## config.mk

```make
export PLATFORM = asap7
export DESIGN_NAME = common_ram_prefetcher_flat
export DESIGN_NICKNAME = d
export VERILOG_FILES = /design/src/rtl/common_ram_prefetcher_if.sv /design/src/rtl/common_ram_prefetcher.sv /design/src/flat_wrapper.sv
export SDC_FILE = /design/constraint.sdc
export NUM_CORES = 1
export LEC_CHECK = 0
export BUFFER_PORTS_ARGS = -buffer_cell BUFx2_ASAP7_75t_R
export CAP_MARGIN = 20
export CORE_MARGIN = 1
export CORE_UTILIZATION = 40
export CORNER = BC
export CTS_CLUSTER_DIAMETER = 5
export DETAILED_ROUTE_END_ITERATION = 10
export GPL_TIMING_DRIVEN = 0
export PLACE_DENSITY = 0.73
export SYNTH_ARGS = -nofsm -noshare
export SYNTH_HDL_FRONTEND = slang
export SYNTH_SLANG_ARGS = --single-unit
export TNS_END_PERCENT = 1
```

## constraint.sdc

```tcl
# times in ps, capacitances in fF
create_clock -name clock -period 212 [get_ports clock]
set_clock_uncertainty 5 [all_clocks]
set_input_delay 21.2 -clock clock [delete_from_list [all_inputs] [get_ports clock]]
set_output_delay 21.2 -clock clock [all_outputs]
set_load 3 [all_outputs]
```

## src/rtl/common_ram_prefetcher_if.sv

```systemverilog
// Bundles the read-ahead prefetcher's RAM read port, flush request and
// consumer FIFO port.
//   master : prefetcher side (drives the RAM read request and the FIFO head)
//   slave  : environment side (RAM, flush source and consumer)
// Signals:
//   bus_read_vaild/address   request to common_ram
//   bus_read_ready/data      one-cycle response from common_ram
//   flush_valid/address      restart fetching at a new address
//   out_valid/ready          FIFO head handshake with the consumer
//   out_data/address/count   head word, its RAM address, FIFO occupancy
interface common_ram_prefetcher_if #(
    parameter int ADDR_WIDTH = 5,
    parameter int DATA_WIDTH = 32,
    parameter int DEPTH      = 4
);
    logic                      bus_read_vaild;
    logic                      bus_read_ready;
    logic [ADDR_WIDTH-1:0]     bus_read_address;
    logic [DATA_WIDTH-1:0]     bus_read_data;
    logic                      flush_valid;
    logic [ADDR_WIDTH-1:0]     flush_address;
    logic                      out_valid;
    logic                      out_ready;
    logic [DATA_WIDTH-1:0]     out_data;
    logic [ADDR_WIDTH-1:0]     out_address;
    logic [$clog2(DEPTH):0]    out_count;

    modport master (
        output bus_read_vaild, bus_read_address,
        output out_valid, out_data, out_address, out_count,
        input  bus_read_ready, bus_read_data,
        input  flush_valid, flush_address, out_ready
    );

    modport slave (
        input  bus_read_vaild, bus_read_address,
        input  out_valid, out_data, out_address, out_count,
        output bus_read_ready, bus_read_data,
        output flush_valid, flush_address, out_ready
    );
endinterface

```

## src/rtl/common_ram_prefetcher.sv

```systemverilog
// Sequential read-ahead master for common_ram. Fetches consecutive word
// addresses (from RESET_ADDRESS or a flush target) with at most one read
// outstanding, and buffers {data, address} pairs in a DEPTH-entry FIFO.
// Ports:
//   clock  rising-edge clock
//   reset  synchronous, active-high
//   bus    common_ram_prefetcher_if.master (RAM read port, flush, FIFO out)
module common_ram_prefetcher #(
    parameter int ADDR_WIDTH    = 5,
    parameter int DATA_WIDTH    = 32,
    parameter int DEPTH         = 4,
    parameter int RESET_ADDRESS = 0
) (
    input  logic                     clock,
    input  logic                     reset,
    common_ram_prefetcher_if.master  bus
);
    localparam int PW = $clog2(DEPTH);
    localparam int CW = PW + 1;

    typedef enum logic [1:0] {
        IDLE,
        REQ,
        DRAIN
    } state_t;

    state_t                  state_q, state_d;
    logic [ADDR_WIDTH-1:0]   fetch_addr_q, fetch_addr_d;
    logic [ADDR_WIDTH-1:0]   drain_addr_q, drain_addr_d;
    logic [PW-1:0]           rd_ptr_q, rd_ptr_d;
    logic [PW-1:0]           wr_ptr_q, wr_ptr_d;
    logic [CW-1:0]           count_q, count_d;
    logic [DATA_WIDTH-1:0]   data_mem_q [DEPTH];
    logic [ADDR_WIDTH-1:0]   addr_mem_q [DEPTH];
    logic                    push;
    logic                    pop;

    always_comb begin
        state_d      = state_q;
        fetch_addr_d = fetch_addr_q;
        drain_addr_d = drain_addr_q;
        push         = 1'b0;
        // Flush outranks a consumer pop in the same cycle.
        pop          = (count_q != '0) && bus.out_ready && !bus.flush_valid;

        unique case (state_q)
            IDLE: begin
                if (bus.flush_valid) begin
                    fetch_addr_d = bus.flush_address;
                    state_d      = REQ;
                end else if (count_q < CW'(DEPTH)) begin
                    state_d = REQ;
                end
            end
            REQ: begin
                if (bus.flush_valid) begin
                    if (bus.bus_read_ready) begin
                        // Arriving word belongs to the old stream: drop it.
                        fetch_addr_d = bus.flush_address;
                        state_d      = REQ;
                    end else begin
                        // Bus address must stay put until the in-flight read
                        // completes, so the target is parked separately.
                        drain_addr_d = bus.flush_address;
                        state_d      = DRAIN;
                    end
                end else if (bus.bus_read_ready) begin
                    push         = 1'b1;
                    fetch_addr_d = fetch_addr_q + 1'b1;
                    if ((count_q + CW'(1) - CW'(pop)) < CW'(DEPTH)) begin
                        state_d = REQ;
                    end else begin
                        state_d = IDLE;
                    end
                end
            end
            DRAIN: begin
                if (bus.flush_valid) begin
                    drain_addr_d = bus.flush_address;
                end
                if (bus.bus_read_ready) begin
                    fetch_addr_d = bus.flush_valid ? bus.flush_address : drain_addr_q;
                    state_d      = REQ;
                end
            end
            default: state_d = IDLE;
        endcase
    end

    always_comb begin
        rd_ptr_d = rd_ptr_q;
        wr_ptr_d = wr_ptr_q;
        count_d  = count_q;
        if (bus.flush_valid) begin
            rd_ptr_d = '0;
            wr_ptr_d = '0;
            count_d  = '0;
        end else begin
            if (push) wr_ptr_d = wr_ptr_q + 1'b1;
            if (pop)  rd_ptr_d = rd_ptr_q + 1'b1;
            count_d = count_q + CW'(push) - CW'(pop);
        end
    end

    always_ff @(posedge clock) begin
        if (reset) begin
            state_q      <= IDLE;
            fetch_addr_q <= ADDR_WIDTH'(RESET_ADDRESS);
            drain_addr_q <= '0;
            rd_ptr_q     <= '0;
            wr_ptr_q     <= '0;
            count_q      <= '0;
        end else begin
            state_q      <= state_d;
            fetch_addr_q <= fetch_addr_d;
            drain_addr_q <= drain_addr_d;
            rd_ptr_q     <= rd_ptr_d;
            wr_ptr_q     <= wr_ptr_d;
            count_q      <= count_d;
        end
    end

    // Storage needs no reset: occupancy gates everything visible.
    always_ff @(posedge clock) begin
        if (push && !reset) begin
            data_mem_q[wr_ptr_q] <= bus.bus_read_data;
            addr_mem_q[wr_ptr_q] <= fetch_addr_q;
        end
    end

    assign bus.bus_read_vaild   = (state_q != IDLE);
    assign bus.bus_read_address = fetch_addr_q;
    assign bus.out_valid        = (count_q != '0);
    assign bus.out_count        = count_q;
    assign bus.out_data         = (count_q != '0) ? data_mem_q[rd_ptr_q] : '0;
    assign bus.out_address      = (count_q != '0) ? addr_mem_q[rd_ptr_q] : '0;
endmodule

```

## src/flat_wrapper.sv

```systemverilog
// flat-port wrapper written by rule: the top's interface ports become plain ports
module common_ram_prefetcher_flat 
#(
    parameter int ADDR_WIDTH    = 5,
    parameter int DATA_WIDTH    = 32,
    parameter int DEPTH         = 4,
    parameter int RESET_ADDRESS = 0
)
  (clock, reset, bus_bus_read_vaild, bus_bus_read_address, bus_out_valid, bus_out_data, bus_out_address, bus_out_count, bus_bus_read_ready, bus_bus_read_data, bus_flush_valid, bus_flush_address, bus_out_ready);
  common_ram_prefetcher_if #(.ADDR_WIDTH(ADDR_WIDTH), .DATA_WIDTH(DATA_WIDTH), .DEPTH(DEPTH)) bus_i ();
  input  logic clock;
  input  logic reset;
  output wire logic [$bits(bus_i.bus_read_vaild)-1:0] bus_bus_read_vaild;
  output wire logic [$bits(bus_i.bus_read_address)-1:0] bus_bus_read_address;
  output wire logic [$bits(bus_i.out_valid)-1:0] bus_out_valid;
  output wire logic [$bits(bus_i.out_data)-1:0] bus_out_data;
  output wire logic [$bits(bus_i.out_address)-1:0] bus_out_address;
  output wire logic [$bits(bus_i.out_count)-1:0] bus_out_count;
  input wire logic [$bits(bus_i.bus_read_ready)-1:0] bus_bus_read_ready;
  input wire logic [$bits(bus_i.bus_read_data)-1:0] bus_bus_read_data;
  input wire logic [$bits(bus_i.flush_valid)-1:0] bus_flush_valid;
  input wire logic [$bits(bus_i.flush_address)-1:0] bus_flush_address;
  input wire logic [$bits(bus_i.out_ready)-1:0] bus_out_ready;
  assign bus_bus_read_vaild = bus_i.bus_read_vaild;
  assign bus_bus_read_address = bus_i.bus_read_address;
  assign bus_out_valid = bus_i.out_valid;
  assign bus_out_data = bus_i.out_data;
  assign bus_out_address = bus_i.out_address;
  assign bus_out_count = bus_i.out_count;
  assign bus_i.bus_read_ready = bus_bus_read_ready;
  assign bus_i.bus_read_data = bus_bus_read_data;
  assign bus_i.flush_valid = bus_flush_valid;
  assign bus_i.flush_address = bus_flush_address;
  assign bus_i.out_ready = bus_out_ready;
  common_ram_prefetcher #(.ADDR_WIDTH(ADDR_WIDTH), .DATA_WIDTH(DATA_WIDTH), .DEPTH(DEPTH), .RESET_ADDRESS(RESET_ADDRESS)) u_core (.clock(clock), .reset(reset), .bus(bus_i));
endmodule
```

## asap7_excerpts/config.mk

```make
# From asap7/config.mk (excerpt)
# The design's config.mk overrides what is set with ?=.
export DONT_USE_CELLS          = *x1p*_ASAP7* *xp*_ASAP7*
export DONT_USE_CELLS          += SDF* ICG*
export MIN_ROUTING_LAYER       ?= M2
export MIN_CLK_ROUTING_LAYER   ?= M4
export MAX_ROUTING_LAYER       ?= M7
```

## asap7_excerpts/tech.lef

```lef
# From asap7/lef/asap7_tech_1x_201209.lef (excerpt)
LAYER M1
  TYPE ROUTING ;
  DIRECTION VERTICAL ;
  PITCH 0.036 ;
  WIDTH 0.018 ;
END M1
LAYER M2
  TYPE ROUTING ;
  DIRECTION HORIZONTAL ;
  WIDTH 0.018 ;
  PITCH 0.045 0.036 ;
END M2
LAYER M3
  TYPE ROUTING ;
  DIRECTION VERTICAL ;
  PITCH 0.036 ;
  WIDTH 0.018 ;
END M3
LAYER M4
  TYPE ROUTING ;
  DIRECTION HORIZONTAL ;
  PITCH 0.048 ;
  WIDTH 0.024 ;
END M4
LAYER M5
  TYPE ROUTING ;
  DIRECTION VERTICAL ;
  PITCH 0.048 ;
  WIDTH 0.024 ;
END M5
LAYER M6
  TYPE ROUTING ;
  DIRECTION HORIZONTAL ;
  PITCH 0.064 ;
  WIDTH 0.032 ;
END M6
LAYER M7
  TYPE ROUTING ;
  DIRECTION VERTICAL ;
  PITCH 0.064 ;
  WIDTH 0.032 ;
  TYPE ROUTING ;
  DIRECTION VERTICAL ;
END M7
# From asap7/lef/asap7sc7p5t_28_R_1x_220121a.lef (excerpt)
SITE asap7sc7p5t
  CLASS CORE ;
  SIZE 0.054 BY 0.270 ;
END asap7sc7p5t
```

## asap7_excerpts/setRC.tcl

```tcl
# From asap7/setRC.tcl (excerpt)
# kohm/um and fF/um, for estimates until the routed wires are extracted.
set_layer_rc -layer M2 -resistance 4.62311E-02 -capacitance 1.84542E-01
set_layer_rc -layer M3 -resistance 3.63251E-02 -capacitance 1.53955E-01
set_layer_rc -layer M4 -resistance 2.03083E-02 -capacitance 1.89434E-01
set_layer_rc -layer M5 -resistance 1.93005E-02 -capacitance 1.71593E-01
set_layer_rc -layer M6 -resistance 1.18619E-02 -capacitance 1.76146E-01
set_layer_rc -layer M7 -resistance 1.25311E-02 -capacitance 1.47030E-01
set_wire_rc -signal -resistance 3.23151E-02 -capacitance 1.73323E-01
set_wire_rc -clock -resistance 5.13971E-02 -capacitance 1.44549E-01
```

## asap7_excerpts/cells.lib

```liberty
/* Excerpt of the cell library that the flow read, with its values unchanged. Cells: for some kinds
   of gate, the type with the most total area after synthesis. Some cells of the worst setup path
   after synthesis are included. Delay tables are given for some arcs of that path, cut to the rows
   and columns near its slews and loads. Where several tables fit an arc's edges, the slowest sets
   its delay; tables that set no delay on this path are left out. All files have the units and
   conditions of the first. Other cells, attributes and tables are omitted. */
/* asap7/lib/NLDM/asap7sc7p5t_AO_RVT_FF_nldm_211120.lib.gz */
library (asap7sc7p5t_AO_RVT_FF_nldm_211120) {
  delay_model : table_lookup;
  capacitive_load_unit (1,ff);
  leakage_power_unit : "1pW";
  time_unit : "1ps";
  voltage_unit : "1V";
  input_threshold_pct_fall : 50;
  input_threshold_pct_rise : 50;
  nom_temperature : 0;
  nom_voltage : 0.77;
  output_threshold_pct_fall : 50;
  output_threshold_pct_rise : 50;
  slew_lower_threshold_pct_fall : 10;
  slew_lower_threshold_pct_rise : 10;
  slew_upper_threshold_pct_fall : 90;
  slew_upper_threshold_pct_rise : 90;
  operating_conditions (PVT_0P77V_0C) {
    process : 1;
    temperature : 0;
    voltage : 0.77;
  }
  lu_table_template (delay_template_7x7_x1) {
    variable_1 : input_net_transition;
    variable_2 : total_output_net_capacitance;
  }
  cell (AO21x1_ASAP7_75t_R) {
    area : 0.08748;
    leakage_power () {
      value : 82.0151;
    }
    pin (Y) {
      direction : output;
      function : "(A1 * A2) + (B)";
      timing () {
        related_pin : "B";
        timing_sense : positive_unate;
        timing_type : combinational;
        when : "(!A1 * A2)";
        cell_rise (delay_template_7x7_x1) {
          index_1 ("5, 10, 20");
          index_2 ("0.72, 1.44, 2.88");
          values ( \
            "10.343, 12.4777, 16.3956", \
            "11.8318, 13.9384, 17.8686", \
            "13.9533, 16.1035, 20.0729" \
          );
        }
      }
    }
    pin (A1) {
      direction : input;
      capacitance : 0.620008;
    }
    pin (A2) {
      direction : input;
      capacitance : 0.634173;
    }
    pin (B) {
      direction : input;
      capacitance : 0.634463;
    }
  }
}
/* asap7/lib/NLDM/asap7sc7p5t_OA_RVT_FF_nldm_211120.lib.gz */
library (asap7sc7p5t_OA_RVT_FF_nldm_211120) {
  cell (OA21x2_ASAP7_75t_R) {
    area : 0.10206;
    leakage_power () {
      value : 118.393;
    }
    pin (Y) {
      direction : output;
      function : "(A1 * B) + (A2 * B)";
    }
    pin (A1) {
      direction : input;
      capacitance : 0.618357;
    }
    pin (A2) {
      direction : input;
      capacitance : 0.64849;
    }
    pin (B) {
      direction : input;
      capacitance : 0.636321;
    }
  }
}
/* asap7/lib/NLDM/asap7sc7p5t_SIMPLE_RVT_FF_nldm_211120.lib.gz */
library (asap7sc7p5t_SIMPLE_RVT_FF_nldm_250407) {
  lu_table_template (delay_template_7x7) {
    variable_1 : input_net_transition;
    variable_2 : total_output_net_capacitance;
  }
  cell (AND2x2_ASAP7_75t_R) {
    area : 0.08748;
    pin (Y) {
      direction : output;
      function : "(A * B)";
      timing () {
        related_pin : "B";
        timing_sense : positive_unate;
        timing_type : combinational;
        cell_rise (delay_template_7x7) {
          index_1 ("5, 10");
          index_2 ("1.44, 2.88, 5.76");
          values ( \
            "14.5526, 17.064, 21.3821", \
            "16.0074, 18.5079, 22.8394" \
          );
        }
      }
    }
    pin (A) {
      direction : input;
      capacitance : 0.565527;
    }
    pin (B) {
      direction : input;
      capacitance : 0.577011;
    }
  }
  cell (AND3x1_ASAP7_75t_R) {
    area : 0.08748;
    pin (Y) {
      direction : output;
      function : "(A * B * C)";
      timing () {
        related_pin : "B";
        timing_sense : positive_unate;
        timing_type : combinational;
        cell_rise (delay_template_7x7) {
          index_1 ("10, 20, 40");
          index_2 ("0.72, 1.44, 2.88");
          values ( \
            "17.7186, 20.3156, 24.7689", \
            "19.5793, 22.1907, 26.653", \
            "22.2795, 24.9614, 29.5257" \
          );
        }
      }
    }
    pin (A) {
      direction : input;
      capacitance : 0.653322;
    }
    pin (B) {
      direction : input;
      capacitance : 0.612447;
    }
    pin (C) {
      direction : input;
      capacitance : 0.645417;
    }
  }
  cell (FAx1_ASAP7_75t_R) {
    area : 0.20412;
    pin (CON) {
      direction : output;
      function : "(!A * !B) + (!A * !CI) + (!B * !CI)";
      timing () {
        related_pin : "CI";
        timing_sense : negative_unate;
        timing_type : combinational;
        when : "(A * !B)";
        cell_fall (delay_template_7x7) {
          index_1 ("10, 20");
          index_2 ("0.72, 1.44");
          values ( \
            "12.4386, 15.5025", \
            "15.3452, 18.5059" \
          );
        }
      }
    }
    pin (SN) {
      direction : output;
      function : "(A * B * !CI) + (A * !B * CI) + (!A * B * CI) + (!A * !B * !CI)";
    }
    pin (A) {
      direction : input;
      capacitance : 2.04328;
    }
    pin (B) {
      direction : input;
      capacitance : 2.24198;
    }
    pin (CI) {
      direction : input;
      capacitance : 1.65129;
    }
  }
  cell (NAND2x1_ASAP7_75t_R) {
    area : 0.08748;
    cell_leakage_power : 73.0228;
    leakage_power () {
      value : 73.0228;
    }
    pin (Y) {
      direction : output;
      function : "(!A) + (!B)";
    }
    pin (A) {
      direction : input;
      capacitance : 1.07898;
    }
    pin (B) {
      direction : input;
      capacitance : 1.08055;
    }
  }
  cell (NAND3x1_ASAP7_75t_R) {
    area : 0.16038;
    pin (Y) {
      direction : output;
      function : "(!A) + (!B) + (!C)";
      timing () {
        related_pin : "C";
        timing_sense : negative_unate;
        timing_type : combinational;
        cell_rise (delay_template_7x7) {
          index_1 ("20, 40");
          index_2 ("1.44, 2.88");
          values ( \
            "17.9823, 21.9882", \
            "23.981, 28.7165" \
          );
        }
      }
    }
    pin (A) {
      direction : input;
      capacitance : 1.42068;
    }
    pin (B) {
      direction : input;
      capacitance : 1.38196;
    }
    pin (C) {
      direction : input;
      capacitance : 1.33341;
    }
  }
  cell (NOR2x1_ASAP7_75t_R) {
    area : 0.08748;
    cell_leakage_power : 45.8729;
    leakage_power () {
      value : 45.8729;
    }
    pin (Y) {
      direction : output;
      function : "(!A * !B)";
    }
    pin (A) {
      direction : input;
      capacitance : 1.08944;
    }
    pin (B) {
      direction : input;
      capacitance : 1.10419;
    }
  }
  cell (XNOR2x2_ASAP7_75t_R) {
    area : 0.16038;
    pin (Y) {
      direction : output;
      function : "(A * B) + (!A * !B)";
      timing () {
        related_pin : "B";
        timing_sense : non_unate;
        timing_type : combinational;
        cell_rise (delay_template_7x7) {
          index_1 ("5, 10, 20, 40");
          index_2 ("1.44, 2.88");
          values ( \
            "20.2804, 22.5535", \
            "21.748, 24.0141", \
            "24.3823, 26.647", \
            "27.984, 30.251" \
          );
        }
      }
    }
    pin (A) {
      direction : input;
      capacitance : 1.08224;
    }
    pin (B) {
      direction : input;
      capacitance : 1.01434;
    }
  }
}
/* asap7/lib/NLDM/asap7sc7p5t_SEQ_RVT_FF_nldm_220123.lib */
library (asap7sc7p5t_SEQ_RVT_FF_nldm_220123) {
  lu_table_template (delay_template_7x7) {
    variable_1 : input_net_transition;
    variable_2 : total_output_net_capacitance;
  }
  cell (DFFHQNx1_ASAP7_75t_R) {
    area : 0.2916;
    leakage_power () {
      value : 150.698;
    }
    pin (QN) {
      direction : output;
      function : "IQN";
      timing () {
        related_pin : "CLK";
        timing_sense : non_unate;
        timing_type : rising_edge;
        cell_fall (delay_template_7x7) {
          index_1 ("5, 10");
          index_2 ("2.88, 5.76, 11.52");
          values ( \
            "41.5655, 50.4255, 65.2031", \
            "43.095, 51.954, 66.7169" \
          );
        }
      }
    }
    pin (CLK) {
      direction : input;
      capacitance : 0.52201;
    }
    pin (D) {
      direction : input;
      capacitance : 0.62135;
    }
    ff (IQN,IQNN) {
      clocked_on : "CLK";
      next_state : "!D";
    }
  }
}
```

Word-level counts from Yosys, hierarchy flattened. Memory sizes are Yosys's and may differ from the RTL's. A register that Yosys moved wholly into a read port is not among the register bits. Index checks and enable logic that the tools add are counted.

Word-level logic and storage cells: 69. Register bits after elaboration: 19. RAM bits: 148. Memories: 2.

Order comparisons: 2. Reductions and logical operators: 14. Add/subtract/negate cells: 7. Eq/ne operators: 9. Multiplexer cells: 29.

Memory list: u_core.data_mem_q (words 4, bits a word 32, read ports 1, clocked after Yosys merged registers in 1, wr ports 1, line common_ram_prefetcher.sv:33) `logic [DATA_WIDTH-1:0] data_mem_q [DEPTH];`; u_core.addr_mem_q (words 4, bits a word 5, read ports 1, clocked after Yosys merged registers in 1, wr ports 1, line common_ram_prefetcher.sv:34) `logic [ADDR_WIDTH-1:0] addr_mem_q [DEPTH];`.

Operators by type and width (number): 5-bit two-way mux (9); 32-bit two-way mux (1); 2-bit two-way mux (10); 5-bit one-hot mux with 3 select lines (1); 2-bit inequality test (second input constant) (5); 5-bit one-hot mux with 2 select lines (1); 3-bit < comparator (second input constant) (2); 1-bit two-way mux (6); 2-bit one-hot mux with 3 select lines (1); 3-bit AND reduction (2); 3-bit nonzero test (2); 3-bit by 1-bit subtractor with 3-bit output (2); 5-bit by 1-bit adder with 5-bit output (second input constant) (1); 2-bit by 1-bit adder with 2-bit output (second input constant) (2); 4-bit AND reduction (1); 2-bit nonzero test (2); 3-bit by 1-bit adder with 3-bit output (1); 3-bit by 1-bit adder with 3-bit output (second input constant) (1); 1-bit logical AND (3); 3-bit by 2-bit inequality test with 1-bit output (second input constant) (1); 3-bit inequality test (second input constant) (1); 2-bit by 1-bit equality test with 1-bit output (second input constant) (1); 2-bit equality test (second input constant) (1); 1-bit logical NOT (2); other kinds (2) (2).

Longest topological paths before layout.
Depth after elaboration: 9. Gate-level depth with buffers: 8. Gate-level depth less buffers: 8.

Worst setup path before layout. No wires, ideal clock.

Path kind: reg-to-reg. Start: register u_core.count_q[1] (netlist: u_core.bus.out_count[1]). End: register u_core.count_q[2] (netlist: u_core.bus.out_count[2]). Path buffers: 0. Path slack: -18.0 ps. Cell stages (with the launch flop): 9. Arrival time: 209.9 ps. Setup time: 15.0 ps. Cells stage by stage: DFFHQNx1 -> NAND3x1 -> AND3x1 -> AO21x1 -> AND3x1 -> FAx1 -> XNOR2x2 -> XNOR2x2 -> AND2x2.

Cells in the longest elaborated chain, start to end: 4.

RTL lines: start: declaration (line common_ram_prefetcher.sv:32) `logic [CW-1:0] count_q, count_d;`; start signal: assignment (line common_ram_prefetcher.sv:119) `count_q <= count_d;`; parallel branches: the longest is 3 deep, another holds 3-bit by 1-bit adder with 3-bit output; 3-bit by 1-bit subtractor with 3-bit output (*) (line common_ram_prefetcher.sv:101) `count_d = count_q + CW'(push) - CW'(pop);`.

Every way passes the cells marked *. A chain may end at the register's enable or synchronous reset.

The excerpt's cells in the synthesized netlist.
Instances and area: DFFHQNx1 (number 169, area of all instances 49.280 um^2); NAND2x1 (number 171, area of all instances 14.959 um^2); OA21x2 (number 122, area of all instances 12.451 um^2); AO21x1 (number 72, area of all instances 6.299 um^2); NOR2x1 (number 68, area of all instances 5.949 um^2); XNOR2x2 (number 7, area of all instances 1.123 um^2); AND2x2 (number 11, area of all instances 0.962 um^2); AND3x1 (number 11, area of all instances 0.962 um^2); NAND3x1 (number 2, area of all instances 0.321 um^2); FAx1 (number 1, area of all instances 0.204 um^2); types not in the excerpt (22) (number 296, area of all instances 26.842 um^2); total (number 930, area of all instances 119.352 um^2).

Slew, load and delay along the worst setup path after synthesis. No wires, ideal clock.

Path kind: reg-to-reg. Launch clock arrival: 0.0 ps.

Arcs: DFFHQNx1 (pins CLK->QN, edges rise->fall, slew at the input 0.0 ps, fanout 5, load 5.70 fF, cell delay 48.7 ps, output arrival 48.7 ps); NAND3x1 (pins C->Y, edges fall->rise, slew at the input 37.9 ps, fanout 4, load 2.88 fF, cell delay 28.0 ps, output arrival 76.7 ps); AND3x1 (pins C->Y, edges rise->rise, slew at the input 32.4 ps, fanout 2, load 1.71 fF, cell delay 23.6 ps, output arrival 100.3 ps); AO21x1 (pins B->Y, edges rise->rise, slew at the input 15.2 ps, fanout 2, load 1.53 fF, cell delay 15.3 ps, output arrival 115.6 ps); AND3x1 (pins B->Y, edges rise->rise, slew at the input 12.7 ps, fanout 1, load 1.65 fF, cell delay 21.5 ps, output arrival 137.1 ps); FAx1 (pins CI->CON, edges rise->fall, slew at the input 15.1 ps, fanout 1, load 0.92 fF, cell delay 14.8 ps, output arrival 151.9 ps); XNOR2x2 (pins B->Y, edges fall->rise, slew at the input 24.4 ps, fanout 1, load 1.01 fF, cell delay 24.5 ps, output arrival 176.4 ps); XNOR2x2 (pins B->Y, edges rise->rise, slew at the input 8.3 ps, fanout 1, load 0.58 fF, cell delay 19.9 ps, output arrival 196.3 ps); AND2x2 (pins B->Y, edges rise->rise, slew at the input 6.9 ps, fanout 1, load 0.62 fF, cell delay 13.7 ps, output arrival 209.9 ps).

Arrival time: 209.9 ps. Data required time: 192.0 ps. Path slack: -18.0 ps.

==> results.py <==
metrics = {
    "yosys": {
        "synth.area.top_cells": "DFFHQNx1, NAND2x1, OA21x2, OA211x2, AO21x1",
        "synth_area_um2": 119.4,
        "synthFlopType": "DFFHQNx1",
        "yosysSeqAreaShare": 0.4129,
        "ys_ff_latch": 169,
        "syn_avg_cell_area_um2": 0.1283,
        "ys_async_sr_fraction": 0,
        "netlist_instances": 930,
        "synth_warnings": 1,
        "ys_types": 32,
        "synth_nets": 973,
        "yosysTopAreaCell": "DFFHQNx1",
        "synth_top_area_frac": 0.4129,
    },
    "detailed_routing": {
        "vias_per_cell": 6.812,
        "wl_per_cell_um": 1.989,
        "totalWireLength_um": 2601,
        "num_vias": 8910,
        "detail-route-antenna-nets": 0,
        "drt_iter0_drc": 160,
        "post-route-drc-count": 0,
        "drtPass1Iterations": 4,
    },
    "layout": {
        "postLayoutCoreUtil": 0.5051,
        "area.growth.synth_to_final_pct": 23.99,
        "num-nets-final": 1212,
        "final_cells": 1308,
        "diodes": 0,
        "layout_common_cells": "BUFx2, NAND2x1, DFFHQNx1",
        "drive_above_1_share": 0.4738,
        "final_common_cell": "BUFx2",
    },
    "power_and_ir_drop": {
        "p_leak_nw": 106.2,
        "ir_drop_mv": 7.393,
        "power_density_nw_per_um2": 22660,
    },
    "floorplanning": {
        "pin_count": 89,
        "fp.dieW_um": 19.27,
        "initial_core_util": 0.4073,
        "core.rowCount": 63,
        "die_h_um": 19.27,
        "core_um2": 293.0,
        "dieArea_um2": 371.4,
    },
    "timing": {
        "worst_slack_ps": -38.56,
        "hold_viol": 0,
        "drv_slew": 0,
        "fin_crit_ps": 250.6,
        "tightest_slew_ps": 54.51,
        "fmax_mhz": 3991,
        "slew_headroom": 0.8296,
        "rsz0062_at_grt": "yes",
        "setup_violations": 39,
        "period_share": 1.182,
        "fin_setup_tns_ps": -1371,
    },
    "global_routing": {
        "grt_pass1_vias": 8302,
        "grt_pass1_wl_um": 4060,
        "grt_usage": 0.08616,
        "grt_overflow": 0,
        "grt_start_max_net_pins": 19,
    },
    "clock_network": {
        "cts_tree": "done",
        "root_buffer": "BUFx4",
        "clock_sinks": 169,
        "cts_made_buffers": 17,
        "clockBufferDepth": 2,
        "clk_latency_ps": 64,
        "clk_pin_slew_ps": 17,
        "cts_htree_levels": 4,
    },
    "placement": {
        "post-dp-hpwl_um": 1695,
        "dp_cells": 1141,
        "gp_congestion": 0.5230,
        "port-buffer-count": 85,
    },
    "status": {
        "status": "complete, but fails checks",
        "violations": "setup timing",
    },
    "setup_path": {
        "r2r_start": "u_core.bus.out_count[0]",
        "crit_type": "reg -> out",
        "end_kind": "primary output",
        "r2r-end": "u_core.bus.out_count[2]",
        "arrival_ps": 224,
        "reg2regPathDepth": 8,
        "reg2reg_slack_ps": -6,
        "crit_fanout": 10,
        "crit_required_ps": 186,
        "worstSetupStartpointType": "flop",
    },
    "worst_hold_path": {
        "hold_path_end": "u_core.data_mem_q[0][5]",
        "hold_class": "in -> reg",
        "whs_path_depth": 5,
        "hp-start": "bus_bus_read_data[5]",
    },
    "flow_run": {
        "drv_cap": 0,
    },
}
critical path: stages, from the launching register on:
cell,delay (ps)
DFFHQNx2,51
BUFx6f,20
BUFx6f,18
NAND2x1,7
OA211x2,26
OA21x2,17
BUFx2,16
registers in the layout (all words and copies together) (netlist names), named ones only:
register,flops
u_core.drain_addr_q,5
u_core.bus.bus_read_address,5
u_core.addr_mem_q,20
u_core.bus.out_count,3
u_core.wr_ptr_q,2
u_core.data_mem_q,128
u_core.rd_ptr_q,2
u_core.state_q,2
layout make-up:
class / instances / area [um2]
buffer: 71 / 9.215
clock buffer: 19 / 3.922
clock inverter: 13 / 2.916
fill: 1515 / 145.0
inverter: 104 / 4.680
multi-input combinational: 586 / 57.58
sequential: 169 / 49.34
tap: 126 / 3.674
timing repair buffer: 220 / 16.66
power breakdown:
group          leakage [nW]  internal, mW  switching (mW)
combinational          77.3         0.416           0.248
sequential             23.7          1.41           0.108
clock                  5.24         0.586           0.584
total                   106          2.41           0.940
layer usage:
layer,wire (um),GRT usage
M7,0,0
M4,254,0.02235
M2,1011,0.1974
M3,1281,0.1798
M5,53,0.01824
M6,0,0
synth_stat cells, types with 7 or more instances:
library cell,number
NAND2x1,171
OR3x1,11
AND2x2,11
OA21x2,122
DFFHQNx1,169
BUFx2,39
BUFx3,15
INVx1,102
XNOR2x2,7
AO21x1,72
BUFx12f,12
AND3x1,11
NOR2x1,68
OA211x2,83
logic make-up after synthesis:
logic type / count (synthesis) / synth area share
AOI/OAI and AO/OA: 294 / 0.2580
and+or+nand+nor: 282 / 0.2094
buffers and inverters: 175 / 0.1059
DFF: 169 / 0.4129
xor gates and xnor gates: 9 / 0.01209
adders and majority gates: 1 / 0.001710
how the worst max path moves through the flow:
stage | start | endpoint
5_1_grt | flop | bus_out_data[0]
3_5_place_dp | u_core.bus.out_count[2] | u_core.bus.out_count[2]
2_1_floorplan | u_core.bus.out_count[1] | u_core.bus.out_count[2]
4_1_cts | flop | bus_out_data[22]
6_report | flop | bus_out_data[22]
3_3_place_gp | u_core.bus.out_count[2] | u_core.bus.out_count[2]
stage by stage:
| step | instance area (um2) | hold WS [ps] | setup slack (ps) | total power, mW |
|---|---|---|---|---|
| floorplan | 119.4 | 19.78 | -12.55 | 2.054 |
| global placement | 129.2 | 33.63 | -19.89 | 2.142 |
| detailed placement | 129.2 | 34.05 | -20.77 | 2.147 |
| CTS | 147.3 | 1.360 | -39.13 | 3.354 |
| global route | 148.0 | 0.6735 | -46.37 | 3.433 |
| finish | 148.0 | 2.980 | -38.56 | 3.354 |
repair_timing:
item / 4_1_cts / 5_1_grt
setup endpoints to repair: 40 / 109
gates resized for setup: 52 / 20
setup buffers: 2 / 0
hold buffers: 132 / 0
pin swaps: 1 / 2
endpoints found under the hold margin: 148 / 0
cloned: 1 / 0
(Power assumes the default switching activity.)
